$ cat src/rtl/snic_boot_ctrl.sv
// snic_boot_ctrl: host AXI-Lite control/status block that sequences the soft core
// through HALT / RESET_HOLD / RUN and drives a guaranteed-width core reset.
module snic_boot_ctrl #(
  parameter int ADDR_W           = 32,
  parameter int RST_HOLD_DEFAULT = 16,
  parameter int CNT_W            = 16
) (
  input  logic              core_clk,
  input  logic              core_rst,
  input  logic              s_awvalid,
  output logic              s_awready,
  input  logic [ADDR_W-1:0] s_awaddr,
  input  logic              s_wvalid,
  output logic              s_wready,
  input  logic [31:0]       s_wdata,
  input  logic [3:0]        s_wstrb,
  output logic              s_bvalid,
  input  logic              s_bready,
  output logic [1:0]        s_bresp,
  input  logic              s_arvalid,
  output logic              s_arready,
  input  logic [ADDR_W-1:0] s_araddr,
  output logic              s_rvalid,
  input  logic              s_rready,
  output logic [31:0]       s_rdata,
  output logic [1:0]        s_rresp,
  output logic              core_rst_out,
  output logic              core_running
);

  typedef enum logic [1:0] {
    ST_HALT = 2'd0,
    ST_HOLD = 2'd1,
    ST_RUN  = 2'd2
  } state_t;

  state_t           state_r;
  logic [CNT_W-1:0] hold_cnt_r;
  logic [CNT_W-1:0] rst_cycles_r;
  logic [31:0]      boot_cnt_r;
  logic             run_r;
  logic             soft_r;
  logic             core_rst_out_r;
  logic             core_running_r;

  logic             aw_full_r;
  logic             w_full_r;
  logic [1:0]       wsel_r;
  logic [31:0]      wdata_r;
  logic [3:0]       wstrb_r;
  logic             awready_r;
  logic             wready_r;
  logic             bvalid_r;
  logic [1:0]       bresp_r;

  logic             arready_r;
  logic             rvalid_r;
  logic [31:0]      rdata_r;
  logic [1:0]       rresp_r;

  logic             commit_s;
  logic             ctrl_wr_s;
  logic             rc_wr_s;
  logic             ro_wr_s;
  logic [31:0]      wmask_s;
  logic [CNT_W-1:0] rc_merge_s;
  logic [31:0]      status_s;
  logic [31:0]      rd_mux_s;
  logic             unused_s;

  assign s_awready    = awready_r;
  assign s_wready     = wready_r;
  assign s_bvalid     = bvalid_r;
  assign s_bresp      = bresp_r;
  assign s_arready    = arready_r;
  assign s_rvalid     = rvalid_r;
  assign s_rdata      = rdata_r;
  assign s_rresp      = rresp_r;
  assign core_rst_out = core_rst_out_r;
  assign core_running = core_running_r;

  // Address bits outside [3:2] and data bits beyond the register widths are don't-care.
  assign unused_s = ^{s_awaddr, s_araddr, wdata_r, wmask_s};

  // Decode the captured write and build the byte-merged RESET_CYCLES value.
  always_comb begin
    commit_s   = aw_full_r & w_full_r & ~bvalid_r;
    ctrl_wr_s  = 1'b0;
    rc_wr_s    = 1'b0;
    ro_wr_s    = 1'b0;
    wmask_s    = {{8{wstrb_r[3]}}, {8{wstrb_r[2]}}, {8{wstrb_r[1]}}, {8{wstrb_r[0]}}};
    rc_merge_s = (rst_cycles_r & ~wmask_s[CNT_W-1:0]) | (wdata_r[CNT_W-1:0] & wmask_s[CNT_W-1:0]);
    case (wsel_r)
      2'd0:       ctrl_wr_s = commit_s & wstrb_r[0];
      2'd2:       rc_wr_s   = commit_s;
      2'd1, 2'd3: ro_wr_s   = commit_s;
      default:    ro_wr_s   = 1'b0;
    endcase
  end

  // Read-side register mux; STATUS reflects the registered outputs.
  always_comb begin
    status_s = {22'd0, state_r, 6'd0, core_rst_out_r, core_running_r};
    case (s_araddr[3:2])
      2'd0:    rd_mux_s = {31'd0, run_r};
      2'd1:    rd_mux_s = status_s;
      2'd2:    rd_mux_s = 32'(rst_cycles_r);
      2'd3:    rd_mux_s = boot_cnt_r;
      default: rd_mux_s = 32'd0;
    endcase
  end

  // Write channel: independent AW/W capture, commit one cycle later, B held until bready.
  always_ff @(posedge core_clk) begin
    if (core_rst) begin
      awready_r <= 1'b1;
      wready_r  <= 1'b1;
      aw_full_r <= 1'b0;
      w_full_r  <= 1'b0;
      wsel_r    <= 2'd0;
      wdata_r   <= 32'd0;
      wstrb_r   <= 4'd0;
      bvalid_r  <= 1'b0;
      bresp_r   <= 2'b00;
    end else begin
      if (s_awvalid && awready_r) begin
        aw_full_r <= 1'b1;
        awready_r <= 1'b0;
        wsel_r    <= s_awaddr[3:2];
      end
      if (s_wvalid && wready_r) begin
        w_full_r <= 1'b1;
        wready_r <= 1'b0;
        wdata_r  <= s_wdata;
        wstrb_r  <= s_wstrb;
      end
      if (commit_s) begin
        aw_full_r <= 1'b0;
        w_full_r  <= 1'b0;
        bvalid_r  <= 1'b1;
        bresp_r   <= ro_wr_s ? 2'b10 : 2'b00;
      end else if (bvalid_r && s_bready) begin
        bvalid_r  <= 1'b0;
        awready_r <= 1'b1;
        wready_r  <= 1'b1;
      end
    end
  end

  // Host-writable registers; SOFT_RST lives for exactly one cycle after its commit.
  always_ff @(posedge core_clk) begin
    if (core_rst) begin
      run_r        <= 1'b0;
      soft_r       <= 1'b0;
      rst_cycles_r <= CNT_W'(RST_HOLD_DEFAULT);
    end else begin
      soft_r <= 1'b0;
      if (ctrl_wr_s) begin
        run_r  <= wdata_r[0];
        soft_r <= wdata_r[0] & wdata_r[1];
      end
      if (rc_wr_s) begin
        rst_cycles_r <= rc_merge_s;
      end
    end
  end

  // Life-cycle FSM with outputs registered alongside the state.
  always_ff @(posedge core_clk) begin
    if (core_rst) begin
      state_r        <= ST_HALT;
      hold_cnt_r     <= {CNT_W{1'b0}};
      boot_cnt_r     <= 32'd0;
      core_rst_out_r <= 1'b1;
      core_running_r <= 1'b0;
    end else begin
      case (state_r)
        ST_HALT: begin
          if (run_r) begin
            state_r    <= ST_HOLD;
            hold_cnt_r <= rst_cycles_r;
          end
        end
        ST_HOLD: begin
          if (!run_r) begin
            state_r <= ST_HALT;
          end else if (hold_cnt_r == {CNT_W{1'b0}}) begin
            state_r        <= ST_RUN;
            boot_cnt_r     <= boot_cnt_r + 32'd1;
            core_rst_out_r <= 1'b0;
            core_running_r <= 1'b1;
          end else begin
            hold_cnt_r <= hold_cnt_r - CNT_W'(1'b1);
          end
        end
        ST_RUN: begin
          if (!run_r) begin
            state_r        <= ST_HALT;
            core_rst_out_r <= 1'b1;
            core_running_r <= 1'b0;
          end else if (soft_r) begin
            state_r        <= ST_HOLD;
            hold_cnt_r     <= rst_cycles_r;
            core_rst_out_r <= 1'b1;
            core_running_r <= 1'b0;
          end
        end
        default: begin
          state_r        <= ST_HALT;
          core_rst_out_r <= 1'b1;
          core_running_r <= 1'b0;
        end
      endcase
    end
  end

  // Read channel: single outstanding read, data held until rready.
  always_ff @(posedge core_clk) begin
    if (core_rst) begin
      arready_r <= 1'b1;
      rvalid_r  <= 1'b0;
      rdata_r   <= 32'd0;
      rresp_r   <= 2'b00;
    end else if (s_arvalid && arready_r) begin
      arready_r <= 1'b0;
      rvalid_r  <= 1'b1;
      rdata_r   <= rd_mux_s;
      rresp_r   <= 2'b00;
    end else if (rvalid_r && s_rready) begin
      arready_r <= 1'b1;
      rvalid_r  <= 1'b0;
    end
  end

endmodule

$ cat config.mk
export PLATFORM = asap7
export DESIGN_NAME = snic_boot_ctrl
export DESIGN_NICKNAME = d
export VERILOG_FILES = /design/src/rtl/snic_boot_ctrl.sv
export SDC_FILE = /design/constraint.sdc
export NUM_CORES = 1
export LEC_CHECK = 0
export BUFFER_PORTS_ARGS = -buffer_cell BUFx2_ASAP7_75t_R
export CAP_MARGIN = 30
export CELL_PAD_IN_SITES_DETAIL_PLACEMENT = 1
export CELL_PAD_IN_SITES_GLOBAL_PLACEMENT = 1
export CORE_MARGIN = 1
export CORE_UTILIZATION = 31
export CORNER = BC
export CTS_BUF_LIST = BUFx8_ASAP7_75t_R
export DETAILED_ROUTE_END_ITERATION = 6
export GPL_TIMING_DRIVEN = 0
export PLACE_DENSITY = 0.63
export SLEW_MARGIN = 20
export SYNTH_ARGS = -nofsm -noshare
export SYNTH_HDL_FRONTEND = slang
export SYNTH_SLANG_ARGS = --single-unit
$ cat constraint.sdc
# times in ps, capacitances in fF
create_clock -name core_clk -period 470 [get_ports core_clk]
set_clock_uncertainty 15 [all_clocks]
set_input_delay 141 -clock core_clk [delete_from_list [all_inputs] [get_ports core_clk]]
set_output_delay 141 -clock core_clk [all_outputs]
set_load 2 [all_outputs]
-- Yosys cells after proc, flatten, opt, wreduce, memory -nomap -nowiden
Index checks and enable logic that the tools add are counted.
- flip-flop bits (word level): 131
- bits of input ports: 107
- word-level logic and storage cells: 107
- $add $sub $neg: 2
- eq/ne operators: 16
- mux-type cells: 39
- bitwise operators: 11
- reduce and logical (&&, ||, !) cells: 19
- operators with widths (cell ; number):
    $pmux W32 S4 ; 1
    $mux W16 ; 5
    $pmux W16 S3 ; 1
    $add A32 B1 Y32 const B ; 1
    $and A16 B16 Y16 ; 2
    $mux W1 ; 23
    $logic_not A16 Y1 ; 1
    $not A16 Y16 ; 1
    $or A16 B16 Y16 ; 1
    $sub A16 B1 Y16 const B ; 1
    $mux W2 ; 6
    $ne A2 B2 Y1 const B ; 6
    $eq A2 B2 Y1 const B ; 5
    $eq A2 B1 Y1 const B ; 3
    $logic_not A2 Y1 ; 3
    $ne A3 B3 Y1 const B ; 2
    $pmux W1 S3 ; 2
    $pmux W2 S3 ; 1
    $reduce_and A3 Y1 ; 2
    $reduce_and A6 Y1 ; 1
    $reduce_or A2 Y1 ; 3
    $logic_and A1 B1 Y1 ; 5
    $and A1 B1 Y1 ; 4
    $reduce_and A4 Y1 ; 1
    3 further kinds ; 6

-- Depth between registers and ports, before layout
Gate-level depths: netlist (run 1).
- depth in word-level cells: 6
- mapped depth: 8

-- Least setup slack after synthesis (run 1)
Ideal clock, no wire load.
- kind: input to register
- start point: input port s_araddr[3]
- end point: register rdata_r[23] (netlist: s_rdata[23])
- setup time: 15.0 ps
- data arrival time: 287.6 ps
- required time: 440.0 ps
- setup slack: 152.4 ps
- stages: 7
- buffers on the path: 3
- cells stage by stage: BUFx2 > INVx1 > OR3x1 > BUFx2 > BUFx2 > OAI22x1 > AND2x2
- longest elaborated chain between the ends: 2
- elaborated cells between the ends (all ways): 5
- classes of those cells: eq/ne (3); mux (1); reduce/logical (1)
- RTL lines (what ; line ; RTL):
    start, declared ; 22 ; input logic [ADDR_W-1:0] s_araddr,
    $eq A2 B2 Y1 (tied with other cells) ; 104 ; case (s_araddr[3:2])
    $pmux W32 S4 * ; 104 ;
    end signal, assigned ; 227 ; rdata_r <= rd_mux_s;
    end, declared ; 58 ; logic [31:0] rdata_r;
Every way passes the cells marked *; elsewhere a longest branch is shown, timed or not.
A chain may end at the register's enable or synchronous reset.

-- Worst setup path after layout (run 1)
- start point: register wready_r (netlist: s_wready)
- end point: output port s_wready
- RTL lines (what ; line ; RTL):
    start, declared ; 52 ; logic wready_r;
    start signal, assigned ; 117 ; wready_r <= 1'b1;
    start signal, assigned ; 133 ; wready_r <= 1'b0;
    start signal, assigned ; 145 ; wready_r <= 1'b1;
    end, declared ; 14 ; output logic s_wready,
No word-level cell between the ends.

==> out/metrics.csv, run 1 <==
metric,value,unit
status,finished clean,
cts_resized,0,
numClockSinks,130,
p_leak,68.05,nW
drive_above_1_share,37.50,%
drv_slew,0,
synth_area_per_cell,0.1289,um^2
slew_headroom,74.47,%
clk_latency,51,ps
drtAntennaViolNets,0,
synth_seq_cells,130,
cts_tree,built,
grt_use_total,7.506,%
hold_viol,0,
viasPerCell,7.192,
max_freq,3.265,GHz
nets,934,
core_area,302.3,um^2
placementRows,64,
hold_buffers,0,
ios,150,
crit_arrival,150,ps
hp-class,flop to flop,
gp_congestion,0.5618,
yosys.cell_types.count,38,
first_global_vias,6718,
cts-root-buf,BUFx8,
pwr-share-seq,48.6,%
crit_path_end_kind,output pin,
design_area,108.5,um^2
ys_seq_area_share,39.74,%
power_density,8314,nW/um^2
seqCellArea,37.91,um^2
dr_total_vias,6962,
syn_area,95.38,um^2
n_fill_cell,1785,
clockBufferDepth,2,
cts_buffers,17,
pwr-share-clk,42.0,%
die_area,381.8,um^2
crit_type,flop to output pin,
finalPower,0.0009025,W
portBuffers,66,
setup_tns,0,ps
cts_max_level,4,
start_kind,flop,
crit_required,314,ps
wire_per_inst,2.425,um
hpwl,1.739,mm
grt_first_pass_wirelength,3.580,mm
maxCapViolations,0,
ys_warn_count,1,
setup_ws,163.7,ps
initial_utilization,31.55,%
hold_depth,1,
drtIter0Drc,232,
dr.pass1.iters,3,
worstMarginPinSlew,81.69,ps
post-cts-setup-buffers,0,
placed_cell_area,104.0,um^2
multiInputGateArea,48.58,um^2
antenna_cells,0,
die_y,19.54,um
finalCritPeriodShare,65.17,%
path_max_fanout,10,
fp.dieW,19.54,um
overflow,0,
area_growth,13.80,%
drt-total-wl,2.347,mm
syn_inst,740,
vdd_drop_max,0.002618,V
internal-power,0.0006539,W
preCtsSetupSlack,129.4,ps
switchingPower,0.0002485,W
period_minus_slack,306.3,ps
switching_share,27.53,%
grt_max_degree,17,
grt_setup_unrepaired,false,
drc,0,
setup_viol,0,
reg2reg_depth,6,
combPwrFrac,9.5,%
path_clk_slew,15,ps
-- power by group through the flow --
stage	Combinational [W]	Sequential, W	Clock (W)
after floorplan	0.0000646	0.000451	0
final	0.0000856	0.000438	0.000379
after CTS	0.0000866	0.000439	0.000383
after global routing	0.0000904	0.000438	0.000398
after detailed placement	0.0000862	0.000452	0
after global placement	0.0000863	0.000452	0
-- cells by family after synthesis --
| group | count (synthesis) | synth area share [%] |
|---|---|---|
| other | 1 | 0.04586 |
| and+or+nand+nor | 245 | 24.34 |
| buffers and inverters | 152 | 9.279 |
| AOI/OAI and AO/OA | 207 | 25.76 |
| xor gates and xnor gates | 5 | 0.8407 |
| DFF | 130 | 39.74 |
-- path summary, 6_finish.rpt --
| check | endpoint | start | slack, ps |
|---|---|---|---|
| setup / recovery | s_wready | s_wready | 164 |
| hold / removal | s_awready | s_awready | 20 |
| setup reg to reg | boot_cnt_r[28] | hold_cnt_r[3] | 209 |
| hold reg to reg | s_awready | s_awready | 20 |
-- final cells by class --
type | instances | share of cell area, %
tie | 3 | 0.1209
tap | 128 | 3.439
inverter | 94 | 3.788
clock inverter | 15 | 1.437
buffer | 58 | 4.365
sequential | 130 | 34.92
timing repair buffer | 66 | 4.433
multi-input combinational | 457 | 44.75
clock buffer | 17 | 2.740
-- Yosys cell counts (all sizes together) --
cell type / instances / share of area [%]
XOR2: 5 / 0.84
INV: 94 / 4.3
NOR2: 21 / 1.9
OR3: 35 / 3.2
OA21: 20 / 2.1
AND5: 9 / 1.3
AND2: 38 / 3.5
AND3: 31 / 2.8
AOI211: 4 / 0.73
OR5: 13 / 1.6
OAI21: 21 / 2.6
OAI22: 16 / 2.4
NOR3: 6 / 1.0
DFFHQN: 130 / 40
AO31: 2 / 0.49
AOI21: 8 / 0.98
AO221: 1 / 0.15
AO21: 45 / 4.1
AO32: 8 / 0.98
OR2: 14 / 1.3
NAND2: 52 / 4.8
TIELO: 1 / 0.046
OR4: 15 / 1.6
AND4: 11 / 1.2
BUF: 58 / 5.0
OA211: 70 / 8.6
AOI221: 5 / 1.1
OA31: 6 / 1.4
AO22: 1 / 0.14
-- through the flow --
step                      utilization [%]  hold slack [ps]  cells
after floorplan                         -            19.11    742
after global placement              34.40            19.83    936
after detailed placement            34.40            20.25    936
after CTS                           35.90            20.52    968
after global routing                35.90            21.53    968
final                               35.90            20.18    968
-- registers in the layout, indices dropped and copies added, names as in the netlist, 2 cells and up --
register      cells
s_rdata          32
wsel_r            2
wstrb_r           2
wdata_r          16
rst_cycles_r     16
hold_cnt_r       16
state_r           2
boot_cnt_r       32
-- worst max-delay path, stage by stage (launching register included) --
cell,delay [ps]
DFFHQNx1,41
INVx1,13
BUFx2,24
BUFx2,19
-- metal layers --
metal	vias up	global-route usage, %	wire length, um
M1	2773	-	-
M2	3912	16.76	1002
M3	225	15.74	1192
M4	52	1.944	101
M5	0	1.870	50
M6	0	0	0
M7	-	0	0
-- placed cells by master, fill, tap and decap left out, types with 6 or more instances in the layout --
cell and count:
OA211x2 70, OR2x2 13, AO32x1 8, AND3x1 31, DFFHQNx1 130, BUFx2 113
BUFx8 17, AND5x1 8, NOR2x1 21, OAI22x1 16, OA31x2 6, OAI21x1 21
NAND2x1 52, AND2x2 37, NOR3x1 6, AOI21x1 8, AO21x1 45, OR3x1 33
OR5x1 13, OA21x2 20, OR4x1 13, AND4x1 11, INVx1 95
(Power assumes the default switching activity.)
==> run 2, diff against run 1 <==
--- a/config.mk
+++ b/config.mk
@@ -15,7 +15,7 @@
 export CTS_BUF_LIST = BUFx8_ASAP7_75t_R
 export DETAILED_ROUTE_END_ITERATION = 6
 export GPL_TIMING_DRIVEN = 0
-export PLACE_DENSITY = 0.63
+export PLACE_DENSITY = 0.65
 export SLEW_MARGIN = 20
 export SYNTH_ARGS = -nofsm -noshare
 export SYNTH_HDL_FRONTEND = slang
==> constraint.sdc (replaced) <==
# times in ps, capacitances in fF
create_clock -name core_clk -period 260 [get_ports core_clk]
set_clock_uncertainty 15 [all_clocks]
set_input_delay 78 -clock core_clk [delete_from_list [all_inputs] [get_ports core_clk]]
set_output_delay 78 -clock core_clk [all_outputs]
set_load 2 [all_outputs]
==> run 2 against run 1 <==
Sequential cell count is the same. Count of clock-buffer cells in the layout is the same. Sequential share of layout area grew 0.079 points. Die area is the same. Combinational power grew 81%. Via count grew 0.39%. Total power grew 77%. Design area shrank 0.19%. Register-to-register slack lost 200 ps. Critical path type is now flop to flop. Clock power grew 73%. Routed wire length shrank 1.7%. Utilization shrank 0.067 points.
==> out/metrics.csv, run 2 (synthesized netlist as in run 1, its figures left out) <==
metric,value,unit
finalCritPeriodShare,97.44,%
die_y,19.54,um
overflow,0,
hpwl,1.718,mm
slowest_delay,49,ps
max_freq,3.947,GHz
clk_latency,49,ps
area_growth,13.59,%
drt-total-wl,2.307,mm
cts_max_level,4,
setup_ws,6.666,ps
cts_buffers,17,
grt_max_degree,17,
worstMarginPinSlew,81.49,ps
drv_slew,0,
fin_cells,967,
cp_num_buf_inv,1,
first_global_vias,6669,
path_max_fanout,10,
dr.pass1.iters,3,
hold_buffers,0,
initial_utilization,31.55,%
r2r_slack,7,ps
placementRows,64,
dr_total_vias,6989,
portBuffers,66,
grt_use_total,7.390,%
p_leak,67.91,nW
numClockSinks,130,
final_util,35.84,%
status,finished clean,
dpl.cell_count,936,
n_fill_cell,1807,
crit_path_end_kind,flop,
ios,150,
cts-root-buf,BUFx8,
cts_tree,built,
viasPerCell,7.228,
antenna_cells,0,
finalPower,0.001602,W
vdd_drop_max,0.004272,V
die_area,381.8,um^2
fp.dieW,19.54,um
core_area,302.3,um^2
gp_congestion,0.5639,
drc,0,
preCtsSetupSlack,-16.54,ps
final_cell_mix,"129 x DFFHQNx1, 113 x BUFx2, 96 x INVx1",
crit_required,288,ps
mostFrequentLayoutCell,DFFHQNx1,
maxCapViolations,0,
setup_viol,0,
grt_setup_unrepaired,false,
drtIter0Drc,144,
wire_per_inst,2.386,um
grt_first_pass_wirelength,3.543,mm
setup_tns,0,ps
clockBufferDepth,2,
drive_above_1_share,37.54,%
crit_type,flop to flop,
crit_arrival,281,ps
crit_path_top_delay_cell,DFFHQNx1,
power_density,14780,nW/um^2
path_clk_slew,13,ps
slew_headroom,74.53,%
drtAntennaViolNets,0,
path_cells,"OR3x1, OR3x2, OR4x2, BUFx6f, OA31x2, OA21x2",
nets,934,
hold_viol,0,
period_minus_slack,253.3,ps
hp-class,flop to flop,
start_kind,flop,
cp_top_family,simple AND/OR/NAND/NOR gates,
run 2: path summary, 6_finish.rpt:
kind / start / endpoint / cells past startpoint
min: s_awready / s_awready / 1
max reg2reg: boot_cnt_r[0] / boot_cnt_r[20] / 6
min reg2reg: s_awready / s_awready / 1
max: boot_cnt_r[0] / boot_cnt_r[20] / 6
run 2: cell type report:
class / count / area [um^2] / share of cell area, %
multi-input combinational: 457 / 48.60 / 44.85
tap: 128 / 3.732 / 3.445
buffer: 58 / 4.739 / 4.374
tie: 3 / 0.1312 / 0.1211
clock inverter: 14 / 1.327 / 1.225
inverter: 94 / 4.112 / 3.795
sequential: 130 / 37.92 / 35.00
clock buffer: 17 / 2.974 / 2.745
timing repair buffer: 66 / 4.811 / 4.441
run 2: where the power goes:
part	switching [W]	leakage, nW	internal, W
clock	0.000330	3.38	0.000324
sequential	0.0000117	21.2	0.000781
combinational	0.0000851	43.3	0.0000697
total	0.000427	67.9	0.00117
run 2: metrics by stage:
stage / hold WS [ps] / instance area, um^2
global placement: 19.86 / 104.0
floorplan: 19.11 / 95.47
CTS: 20.54 / 108.3
finish: 20.19 / 108.3
detailed placement: 20.26 / 104.0
global route: 21.48 / 108.3
run 2: metal layers:
metal,track usage (%),part of all wire [%],wire (um),up-vias
M7,0,0,0,-
M6,0,0,0,0
M5,1.923,2.5,57,0
M4,1.791,4.3,99,58
M3,15.51,51,1179,245
M2,16.53,42,970,3914
M1,-,-,-,2772
run 2: timing repair:
item	in CTS	in global routing
resized for setup	1	1
cloned	0	0
endpoints found under the setup margin	1	2
setup buffers	0	0
